[config.mk]
export PLATFORM = asap7
export DESIGN_NAME = uart_rx_oversample
export DESIGN_NICKNAME = d
export VERILOG_FILES = /design/src/rtl/uart_rx_oversample.sv
export SDC_FILE = /design/constraint.sdc
export NUM_CORES = 1
export LEC_CHECK = 0
export ABC_AREA = 1
export BUFFER_PORTS_ARGS = -buffer_cell BUFx2_ASAP7_75t_R
export CAP_MARGIN = 40
export CELL_PAD_IN_SITES_DETAIL_PLACEMENT = 1
export CELL_PAD_IN_SITES_GLOBAL_PLACEMENT = 1
export CORE_UTILIZATION = 35
export CORNER = TC
export DETAILED_ROUTE_END_ITERATION = 12
export PLACE_DENSITY = 0.73
export SLEW_MARGIN = 20
export SYNTH_ARGS = -nofsm -noshare
export SYNTH_HDL_FRONTEND = slang
export SYNTH_SLANG_ARGS = --single-unit
[constraint.sdc]
# times in ps, capacitances in fF
create_clock -name clk -period 430 [get_ports clk]
set_input_delay 86 -clock clk [delete_from_list [all_inputs] [get_ports clk]]
set_output_delay 86 -clock clk [all_outputs]
set_load 10 [all_outputs]
[src/rtl/uart_rx_oversample.sv]
// UART receiver driven by a 16x oversampling tick.
// Detects the start bit, samples every data bit at its mid-point (LSB first),
// checks the stop bit and delivers the word with a one-clock done pulse.
module uart_rx_oversample #(
    parameter int DBIT    = 8,   // data bits per frame (5..8)
    parameter int SB_TICK = 16   // ticks spent in the stop bit (16 = 1 stop, 32 = 2 stop)
) (
    input  logic            clk,
    input  logic            reset_n,
    input  logic            s_tick,
    input  logic            rx,
    output logic [DBIT-1:0] dout,
    output logic            rx_done_tick,
    output logic            frame_err
);

    // Tick counter must hold 15 for data bits and SB_TICK-1 for the stop bit.
    localparam int SW = ($clog2(SB_TICK) > 4) ? $clog2(SB_TICK) : 4;
    localparam int NW = (DBIT > 1) ? $clog2(DBIT) : 1;

    typedef enum logic [1:0] {
        IDLE  = 2'd0,
        START = 2'd1,
        DATA  = 2'd2,
        STOP  = 2'd3
    } state_t;

    state_t          r_state;
    state_t          w_state_n;
    logic            r_sync1;
    logic            r_sync2;
    logic            w_rx_s;
    logic [SW-1:0]   r_s_cnt;
    logic [SW-1:0]   w_s_cnt_n;
    logic [NW-1:0]   r_n_cnt;
    logic [NW-1:0]   w_n_cnt_n;
    logic [DBIT-1:0] r_b;
    logic [DBIT-1:0] w_b_n;
    logic [DBIT-1:0] r_dout;
    logic [DBIT-1:0] w_dout_n;
    logic            r_frame_err;
    logic            w_frame_err_n;
    logic            r_done;
    logic            w_done_n;

    // Two-flop synchronizer for the asynchronous serial line; idles high.
    always_ff @(posedge clk or negedge reset_n) begin
        if (!reset_n) begin
            r_sync1 <= 1'b1;
            r_sync2 <= 1'b1;
        end else begin
            r_sync1 <= rx;
            r_sync2 <= r_sync1;
        end
    end

    assign w_rx_s = r_sync2;

    // State, counters, shift register and output registers.
    always_ff @(posedge clk or negedge reset_n) begin
        if (!reset_n) begin
            r_state     <= IDLE;
            r_s_cnt     <= '0;
            r_n_cnt     <= '0;
            r_b         <= '0;
            r_dout      <= '0;
            r_frame_err <= 1'b0;
            r_done      <= 1'b0;
        end else begin
            r_state     <= w_state_n;
            r_s_cnt     <= w_s_cnt_n;
            r_n_cnt     <= w_n_cnt_n;
            r_b         <= w_b_n;
            r_dout      <= w_dout_n;
            r_frame_err <= w_frame_err_n;
            r_done      <= w_done_n;
        end
    end

    // Next-state logic; everything holds unless a tick (or a start edge in IDLE) moves it.
    always_comb begin
        w_state_n     = r_state;
        w_s_cnt_n     = r_s_cnt;
        w_n_cnt_n     = r_n_cnt;
        w_b_n         = r_b;
        w_dout_n      = r_dout;
        w_frame_err_n = r_frame_err;
        w_done_n      = 1'b0;
        case (r_state)
            IDLE: begin
                // Start edge is taken immediately so the half-bit count starts from the edge.
                if (!w_rx_s) begin
                    w_state_n = START;
                    w_s_cnt_n = '0;
                end
            end
            START: begin
                if (s_tick) begin
                    if (r_s_cnt == SW'(7)) begin
                        // Middle of the start bit: still low means a real frame.
                        if (!w_rx_s) begin
                            w_state_n = DATA;
                            w_s_cnt_n = '0;
                            w_n_cnt_n = '0;
                        end else begin
                            w_state_n = IDLE;
                        end
                    end else begin
                        w_s_cnt_n = r_s_cnt + SW'(1);
                    end
                end
            end
            DATA: begin
                if (s_tick) begin
                    if (r_s_cnt == SW'(15)) begin
                        w_s_cnt_n = '0;
                        w_b_n     = {w_rx_s, r_b[DBIT-1:1]};
                        if (r_n_cnt == NW'(DBIT - 1)) begin
                            w_state_n = STOP;
                        end else begin
                            w_n_cnt_n = r_n_cnt + NW'(1);
                        end
                    end else begin
                        w_s_cnt_n = r_s_cnt + SW'(1);
                    end
                end
            end
            STOP: begin
                if (s_tick) begin
                    if (r_s_cnt == SW'(SB_TICK - 1)) begin
                        // Word is delivered even when the stop bit is low; frame_err flags it.
                        w_dout_n      = r_b;
                        w_frame_err_n = ~w_rx_s;
                        w_done_n      = 1'b1;
                        w_state_n     = IDLE;
                    end else begin
                        w_s_cnt_n = r_s_cnt + SW'(1);
                    end
                end
            end
            default: begin
                w_state_n = IDLE;
            end
        endcase
    end

    assign dout         = r_dout;
    assign rx_done_tick = r_done;
    assign frame_err    = r_frame_err;

endmodule

==> results.md, run 1 <==
* Filler cell count at roughly 430
* Critical path startpoint category: flip-flop
* GRT Util Overall at 4.955%
* Hold-fix buffers, CTS at 0
* Final Wtd Congestion at 0.5218
* Drt drc at 0
* Core area at 66.92 um^2
* Cell Pwr Density at a little over 9000 nW/um^2
* Count of input and output buffers at 13
* Max clock buf depth at 2
* Vias per cell at 5.396
* Worst VDD drop at 1.988 mV
* Mean post-synth cell area at 0.1464 um^2
* Clock Latency Late Sink at 50 ps
* Chip width at 10.33 um
* Hold_ws at between 30 and 40 ps
* Synth area leaders: DFFASRHQNx1 45%, OAI21x1 14%, OR3x1 5.8%
* Num rows at 30
* Synth top area share at 45.23%
* Design Power at between 0.2 and 0.3 mW
* Crit Reg-Reg Startpoint: r_state[1]
* DR vias at between 1000 and 1500
* Die H at between 10 and 15 um
* Run status: completed
* Worst R2R Setup Slack at 145 ps
* Ant diodes at 0
* Final hold vios at 0
* DR WL/cell at 1.426 um
* Largest area contributor in the synthesized netlist: DFFASRHQNx1
* Post CTS Setup Buffer Count at 0
* Num CTS Buffers at 5
* Synthesized area at between 20 and 25 um^2
* Syn Inst Count at 166
* DP HPWL at 298.8 um
* Post-synth ARST share at between 90% and 100%
* Fmax at 3.509 GHz
* FF-to-FF path depth at 5
* Fin. max-slew vios at 0
* Clock Pin Slew Worst Setup and Hold Paths at 29 ps
* Hold Path Origin: rx
* Skew final at slightly above 4 ps
* Leakage at 20.33 nW
* Vias in the first global route at 1491
* Hold Crit Class: primary input to flip-flop
* Post_cts resized at 0
* Final core occ at 42.55%
* Crit. End Element: flip-flop
* Syn. warnings at 1
* Netlist cell types at 23
* Critical Path AT at 317 ps
* First-pass GRT wire length at between 600 and 700 um
* Ports at 14
* CTS sink count at 29
* Syn-to-layout area delta at 17.16%
* GR M2 Demand/Resource at a little over a tenth
* Tightest Pin Transition at ~130 ps
* Critical Path Fanout Max at 11
* Final #Nets at 213
* Root Driver: BUFx2
* Max-Cap Viols at 0
* Layer with the highest usage: M2
* Post-synth top flop: DFFASRHQNx1
* Total grt overflow at 0
* CP Data Required Time at around 460 ps
* Synth top cells by count: 29 x DFFASRHQNx1, 29 x OAI21x1, 21 x INVx1, 16 x OR3x1, 14 x NAND2x1
* Grt M4 use at 1.497%
* Pin count of the biggest net entering global routing at 30
* Die area at 106.8 um^2
* Normalized max-slew margin at about three fifths
* Final setup fails at 0
* Final min period at 285.0 ps
* Finished Layout Cells at 270
* Setup Crit Path Kind: flip-flop to flip-flop
* Yosys reg bits at 29
* R2r endpoint: r_s_cnt[3]
* Fraction of final layout cells sized beyond drive strength 1 at 18.10%
* Global-route track usage on M3 at between 10% and 20%
* Post-Route Setup TNS at 0 ps
* Starting Density at a little over a third
* Placed Cells at 262
* WHS Endpoint: r_sync1
* CTS tree: done
* DRT iter0 DRCs at 44
* Final period util at roughly two thirds
* RSZ-0062 raised after global routing: no
* Sequential fraction of the synthesis area at 45.23%
* Post-route ant nets at 0
* DRT Pass-1 Iters at 2
* Drt total wl at 385 um
* CTS HTree Levels at 2
* Worst hold stages at 1
==> metrics by stage <==
stage	setup slack, ps	cell area (um^2)
global placement	151.8	27.56
CTS	145.4	28.47
detailed placement	148.1	27.56
finish	145.0	28.47
floorplan	190.4	25.53
global route	132.1	28.47
==> area by class of cell <==
class / instances / area [um^2] / area share, %
Clock buffer: 8 / 0.9185 / 3.226
Inverter: 27 / 1.356 / 4.762
Multi-Input combinational cell: 104 / 11.24 / 39.48
Sequential cell: 29 / 10.99 / 38.61
Tap cell: 60 / 1.750 / 6.144
Tie cell: 29 / 1.268 / 4.455
Timing Repair Buffer: 13 / 0.9477 / 3.328
==> worst max path at each step <==
stage | from | to | slack (ps) | depth (start not counted)
finish | r_state[1] | r_s_cnt[3] | 145 | 5
global route | r_state[1] | r_s_cnt[3] | 132 | 5
CTS | r_state[1] | r_s_cnt[3] | 145 | 5
detailed placement | r_state[1] | r_s_cnt[3] | 148 | 5
global placement | r_state[1] | r_s_cnt[3] | 152 | 5
floorplan | r_s_cnt[0] | r_b[1] | 190 | 5
==> worst max-delay path, cell delays in order, from the launching register on <==
cell and delay (ps):
DFFASRHQNx1 114, INVx4 22, NAND2x2 35, OAI21x1 41, OR3x1 41, NAND2x1 12
==> routing by layer <==
| metal | wire length [um] | up-vias |
|---|---|---|
| M7 | 0 | - |
| M6 | 0 | 0 |
| M5 | 6 | 0 |
| M4 | 15 | 8 |
| M3 | 202 | 44 |
| M2 | 161 | 816 |
| M1 | - | 589 |
==> layout by cell type, fill, tap and decap left out <==
cell	count
OR3x1	16
AOI21x1	8
BUFx10	1
OAI21x1	29
INVx1	21
NOR2x1	13
TIEHIx1	29
INVx3	1
AND3x1	3
NAND3x2	1
AND2x2	2
DFFASRHQNx1	29
NAND3x1	4
BUFx2	18
AO21x1	4
OA21x2	1
NOR3x1	2
BUFx8	2
INVx5	1
INVx2	3
NAND2x1	14
NOR2x2	5
INVx4	1
NAND2x2	2
==> flip-flops by register name, summed over array words and instances, names as in the netlist <==
name,flops
dout,8
r_sync1,1
rx_done_tick,1
r_state,2
frame_err,1
r_b,8
r_n_cnt,3
r_sync2,1
r_s_cnt,4
==> cells by family (layout without fill, tap and decap cells) <==
| family | after synthesis | after routing | share of synthesized area (%) |
|---|---|---|---|
| and+or+nand+nor | 62 | 62 | 26.63 |
| AOI/OAI and AO/OA | 42 | 42 | 19.62 |
| buffers and inverters | 32 | 48 | 8.338 |
| DFF | 29 | 29 | 45.23 |
| other | 1 | 29 | 0.1800 |
==> where the power goes <==
part	internal (mW)	switching, mW	leakage (nW)
logic	0.0290	0.0477	13.9
registers	0.0978	0.0231	5.31
clock network	0.0370	0.0278	1.13
(Power assumes the default switching activity.)
==> inputs of run 2 (changes only) <==
PLACE_DENSITY = 0.75   (was 0.73)
clock period = 260 ps   (was 430 ps; I/O delays follow)
==> results.md, run 2 (synthesized netlist as in run 1, its figures left out) <==
* Skew final at 4.540 ps (+0.5035 ps)
* DRT iter0 DRCs at 15 (-66%)
* CTS sink count at 29 (unchanged)
* Sw frac at 37.41% (-0.16 points)
* Worst VDD drop at 4.209 mV (+110%)
* GR M2 Demand/Resource at 10.43% (-0.47 points)
* Run status: completed
* Starting Density at 36.32% (unchanged)
* Final period util at 95.65% (+29 points)
* Area occupied by multi-input gates at 11.24 um^2 (unchanged)
* Most frequent cells in the layout: 29 x OAI21x1, 29 x DFFASRHQNx1, 29 x TIEHIx1
* GRT Util Overall at 4.966% (+0.011 points)
* Max clock buf depth at 2 (unchanged)
* Fmax at 4.021 GHz (+15%)
* Post_cts resized at 0 (unchanged)
* CTS HTree Levels at 2 (unchanged)
* RSZ-0062 raised after global routing: no
* Cell Pwr Density at 15060 nW/um^2 (+63%)
* Hold Crit Class: primary input to flip-flop
* Fin. max-slew vios at 0 (unchanged)
* Final design area excluding fillers at 29.22 um^2 (+2.6%)
* M2 Wirelength at 164 um (+1.9%)
* DRT Pass-1 Iters at 2 (unchanged)
* Post-Route Setup TNS at 0 ps (unchanged)
* Die H at 10.33 um (unchanged)
* Psw at 0.1647 mW (+67%)
* Largest stage delay, worst path at 84 ps (-29 ps)
* Vias per cell at 5.360 (-0.68%)
* Clock Latency Late Sink at 51 ps (about the same)
* Count of input and output buffers at 13 (unchanged)
* Final Wtd Congestion at 0.5014 (-3.9%)
* Core area at 66.92 um^2 (unchanged)
* Root Driver: BUFx2
* Max-Cap Viols at 0 (unchanged)
* Final #Nets at 221 (+3.8%)
* Die area at 106.8 um^2 (unchanged)
* Fraction of final layout cells sized beyond drive strength 1 at 21.10% (+3.0 points)
* Combinational Power Share at 30.7% (+1.4 points)
* Setup Crit Path Kind: flip-flop to flip-flop
* CTS tree: done
* Post CTS Setup Buffer Count at 0 (unchanged)
* Crit-path cells: INVx5 -> NAND2x2 -> BUFx3 -> OAI21x1 -> INVx2 -> OAI21x1 -> NAND2x1
* Crit. End Element: flip-flop
* Critical path startpoint category: flip-flop
* Syn-to-layout area delta at 20.22%
* Drt drc at 0 (unchanged)
* Critical Path AT at 282 ps (-36 ps)
* Chip width at 10.33 um (unchanged)
* Leakage at 21.84 nW (+7.4%)
* Vias in the first global route at 1521 (+2.0%)
* Clock power frac at 24.4% (-0.3 points)
* Drt total wl at 396 um (+2.9%)
* Num rows at 30 (unchanged)
* Global-route track usage on M3 at 10.33% (+0.086 points)
* Critical Path Fanout Max at 10 (-1)
* Ant diodes at 0 (unchanged)
* Filler cell count at 448 (+5.2%)
* Final hold vios at 0 (unchanged)
* Hold-fix buffers, CTS at 1 (+1)
* Reg area at 10.99 um^2 (unchanged)
* Layer with the highest usage: M2
* Pin count of the biggest net entering global routing at 30 (unchanged)
* DR vias at 1490 (+2.3%)
* CP Data Required Time at 293 ps (-169 ps)
* Placed inst area at 28.23 um^2 (+2.4%)
* Dpl ws at 15.11 ps (-133.0 ps)
* Final core occ at 43.66% (+1.1 points)
* Slowest CP cell: DFFASRHQNx1
* Final min period at 248.7 ps (-36.27 ps)
* M4 routed WL at 16 um (+6.7%)
* Pint at 0.2755 mW (+68%)
* Num CTS Buffers at 5 (unchanged)
* Total grt overflow at 0 (unchanged)
* First-pass GRT wire length at 682 um (-0.29%)
* Crit path top cell by count: OAI21x1
* Normalized max-slew margin at 58.67% (-0.53 points)
* Tightest Pin Transition at 132.3 ps (+1.707 ps)
* Final setup fails at 0 (unchanged)
* Ports at 14 (unchanged)
* Clock Pin Slew Worst Setup and Hold Paths at 30 ps (about the same)
* DR WL/cell at 1.424 um (-0.10%)
* M3 Wirelength at 204 um (+0.99%)
* Power share of the sequential group at 45.0% (-1.1 points)
* Grt M4 use at 1.534% (+0.037 points)
* DP HPWL at 306.3 um (+2.5%)
* Post-route ant nets at 0 (unchanged)
* Slack of the critical path at 11.32 ps (-133.7 ps)
run 2: cell count changes in the layout (fill, tap and decap cells not counted):
cell | before | now
BUFx3 | 0 | 6
BUFx2 | 18 | 19
BUFx6f | 0 | 1
run 2: final cells by class:
| cell class | instances | area share (%) |
|---|---|---|
| Tie cell | 29 | 4.341 |
| Tap cell | 60 | 5.988 |
| Timing Repair Buffer | 21 | 5.788 |
| Sequential cell | 29 | 37.62 |
| Clock buffer | 8 | 3.144 |
| Inverter | 27 | 4.641 |
| Multi-Input combinational cell | 104 | 38.47 |
run 2: path summary, 6_finish.rpt:
| kind | start | slack (ps) | depth (start not counted) | end |
|---|---|---|---|---|
| max in group asynchronous | reset_n | 176 | 1 | r_sync2 |
| min in group asynchronous | reset_n | 20 | 1 | r_b[4] |
| setup / recovery | r_state[0] | 11 | 7 | r_n_cnt[0] |
| setup reg to reg | r_state[0] | 11 | 7 | r_n_cnt[0] |
| hold / removal | rx | 14 | 2 | r_sync1 |
| hold reg to reg | r_sync1 | 44 | 1 | r_sync2 |
run 2: per-stage QoR:
stage / hold slack [ps] / cells / power [mW]
finish: 13.81 / 278 / 0.4402
global route: 10.44 / 278 / 0.4577
CTS: 13.81 / 278 / 0.4435
detailed placement: 48.60 / 269 / 0.3374
global placement: 47.59 / 269 / 0.3347
floorplan: 25.33 / 194 / 0.3149
run 2: power groups by stage:
stage | registers (mW) | logic [mW] | clock network [mW]
floorplan | 0.197 | 0.118 | 0
global placement | 0.201 | 0.134 | 0
detailed placement | 0.202 | 0.135 | 0
CTS | 0.198 | 0.136 | 0.109
global route | 0.201 | 0.144 | 0.113
finish | 0.198 | 0.135 | 0.107
run 2: layer usage:
metal | vias up | share of wire [%]
M1 | 604 | -
M2 | 846 | 41
M3 | 29 | 52
M4 | 11 | 4.0
M5 | 0 | 2.8
M6 | 0 | 0
M7 | - | 0
run 2: critical path, delay by kind of cell (launching register included):
family | cells | cell delay [ps]
flops | 1 | 84
buf+inv | 3 | 71
simple gates | 2 | 31
compound gates | 2 | 42
==> inputs of run 3 (changes only) <==
CORE_MARGIN = 1   (was not set)
PLACE_DENSITY = 0.73   (was 0.75)
clock period = 256 ps   (was 260 ps; I/O delays follow)
==> results.md, run 3 (synthesized netlist as in run 1, its figures left out) <==
* Starting Density at 36.32% (unchanged)
* Clock Latency Late Sink at 49 ps (-2 ps)
* Root Driver: BUFx2
* Finished Layout Cells at 279 (+0.36%)
* DR WL/cell at 1.376 um (-3.4%)
* CTS tree: done
* Die area at 106.8 um^2 (unchanged)
* Fraction of final layout cells sized beyond drive strength 1 at 21.46% (+0.36 points)
* Grt M4 use at 1.684% (+0.15 points)
* Post-Route Setup TNS at 0 ps (unchanged)
* Ports at 14 (unchanged)
* Global-route track usage on M3 at 9.380% (-0.95 points)
* CTS HTree Levels at 2 (unchanged)
* Placed Cells at 268 (-0.37%)
* Setup Crit Path Kind: flip-flop to flip-flop
* Critical path startpoint category: flip-flop
* Leakage at 21.92 nW (+0.38%)
* Final setup fails at 0 (unchanged)
* Num rows at 30 (unchanged)
* GR M2 Demand/Resource at 11.40% (+0.97 points)
* Ant diodes at 0 (unchanged)
* Final min period at 245.3 ps (-3.379 ps)
* Crit. End Element: flip-flop
* Worst hold stages at 2 (unchanged)
* DP HPWL at 296.6 um (-3.2%)
* Filler cell count at 455 (+1.6%)
* Most frequent cells in the layout: 29 x OAI21x1, 29 x DFFASRHQNx1, 29 x TIEHIx1
* Run status: completed
* M2 Wirelength at 165 um (+0.61%)
* Largest stage delay, worst path at 64 ps (-21 ps)
* Core area at 66.92 um^2 (unchanged)
* Normalized max-slew margin at 58.92% (+0.25 points)
* Critical Path Fanout Max at 10 (unchanged)
* GRT Util Overall at 4.848% (-0.12 points)
* Cell Pwr Density at 14940 nW/um^2 (-0.83%)
* DR vias at 1490 (unchanged)
* Tightest Pin Transition at 131.5 ps (-0.7935 ps)
* Fin. max-slew vios at 0 (unchanged)
* Hold Crit Class: primary input to flip-flop
* Chip width at 10.33 um (unchanged)
* Final period util at 95.82% (+0.17 points)
* Post_cts resized at 0 (unchanged)
* Drt drc at 0 (unchanged)
* Count of input and output buffers at 13 (unchanged)
* Drt total wl at 384 um (-3.0%)
* Layer with the highest usage: M2
* DRT Pass-1 Iters at 2 (unchanged)
* Slowest CP cell: DFFASRHQNx1
* CP Data Required Time at 288 ps (-5 ps)
* CTS sink count at 29 (unchanged)
* FF-to-FF path depth at 8 (+1)
* Final Wtd Congestion at 0.4888 (-2.5%)
* RSZ-0062 raised after global routing: no
* Final hold vios at 0 (unchanged)
* Max-Cap Viols at 0 (unchanged)
* Vias in the first global route at 1451 (-4.6%)
* Final #Nets at 222 (+0.45%)
* Syn-to-layout area delta at 20.52%
* First-pass GRT wire length at 678 um (-0.59%)
* Clock Pin Slew Worst Setup and Hold Paths at 28 ps (-2 ps)
* Vias per cell at 5.341 (-0.36%)
* Fmax at 4.077 GHz (+1.4%)
* Num CTS Buffers at 5 (unchanged)
* Critical Path AT at 277 ps (-4 ps)
* Crit-path cells: BUFx3 -> INVx5 -> NAND2x2 -> BUFx3 -> OAI21x1 -> INVx2 -> OAI21x1 -> NAND2x1
* Pin count of the biggest net entering global routing at 30 (unchanged)
* Max clock buf depth at 2 (unchanged)
* Die H at 10.33 um (unchanged)
* M3 Wirelength at 192 um (-5.9%)
* Post-route ant nets at 0 (unchanged)
* DRT iter0 DRCs at 10 (-5)
* Total grt overflow at 0 (unchanged)
* Skew final at 3.639 ps (-0.9010 ps)
* M4 routed WL at 19 um (+19%)
* Worst VDD drop at 2.702 mV (-36%)
[run 3: cell count changes in the layout (fill, tap and decap cells not counted), sizes merged]
| cell | delta |
|---|---|
| BUF | +1 |
[run 3: per-stage QoR]
stage | power (mW) | setup slack (ps) | util [%] | cell area [um^2] | hold WS (ps)
finish | 0.4376 | 10.69 | 43.77 | 29.29 | 15.76
global route | 0.4553 | 2.124 | 43.77 | 29.29 | 12.06
CTS | 0.4407 | 7.095 | 43.42 | 29.06 | 13.71
detailed placement | 0.3395 | 8.301 | 42.05 | 28.14 | 47.44
global placement | 0.3371 | 15.09 | 42.05 | 28.14 | 47.08
floorplan | 0.3198 | 16.43 | - | 25.53 | 24.53
[run 3: cell type report]
cell class / count / area, um^2 / area share [%]
multi-input combinational: 104 / 11.24 / 38.38
clock buffer: 8 / 0.8456 / 2.887
inverter: 27 / 1.356 / 4.629
tie: 29 / 1.268 / 4.331
timing repair buffer: 22 / 1.837 / 6.272
tap: 60 / 1.750 / 5.973
sequential: 29 / 10.99 / 37.53
[run 3: path summary, 6_finish.rpt]
| path | slack (ps) | startpoint | to |
|---|---|---|---|
| worst max-delay path | 11 | r_state[0] | r_n_cnt[0] |
| worst min-delay path | 16 | rx | r_sync1 |
| worst max register to register | 11 | r_state[0] | r_n_cnt[0] |
| worst min register to register | 46 | r_sync1 | r_sync2 |
| max in group asynchronous | 172 | reset_n | r_sync1 |
| min in group asynchronous | 17 | reset_n | dout[6] |
[run 3: routing by layer]
metal,vias up,part of all wire [%]
M7,-,0
M4,8,4.9
M1,606,-
M6,0,0
M2,830,43
M5,0,1.8
M3,46,50
[run 3: worst max-delay path, delay by kind of cell (launching register included)]
| family | cells | cell delay (ps) |
|---|---|---|
| flops | 1 | 64 |
| simple gates | 2 | 29 |
| buf+inv | 4 | 89 |
| compound gates | 2 | 43 |
[run 3: where the power goes]
group          total [mW]  switching [mW]  internal (mW)
registers           0.200          0.0361          0.164
logic               0.135          0.0827         0.0520
clock network       0.102          0.0463         0.0562
[run 3: timing repair]
item,in CTS,in global routing
setup buffers,0,2
endpoints found under the setup margin,0,1
endpoints found under the hold margin,1,0
hold buffers,1,0
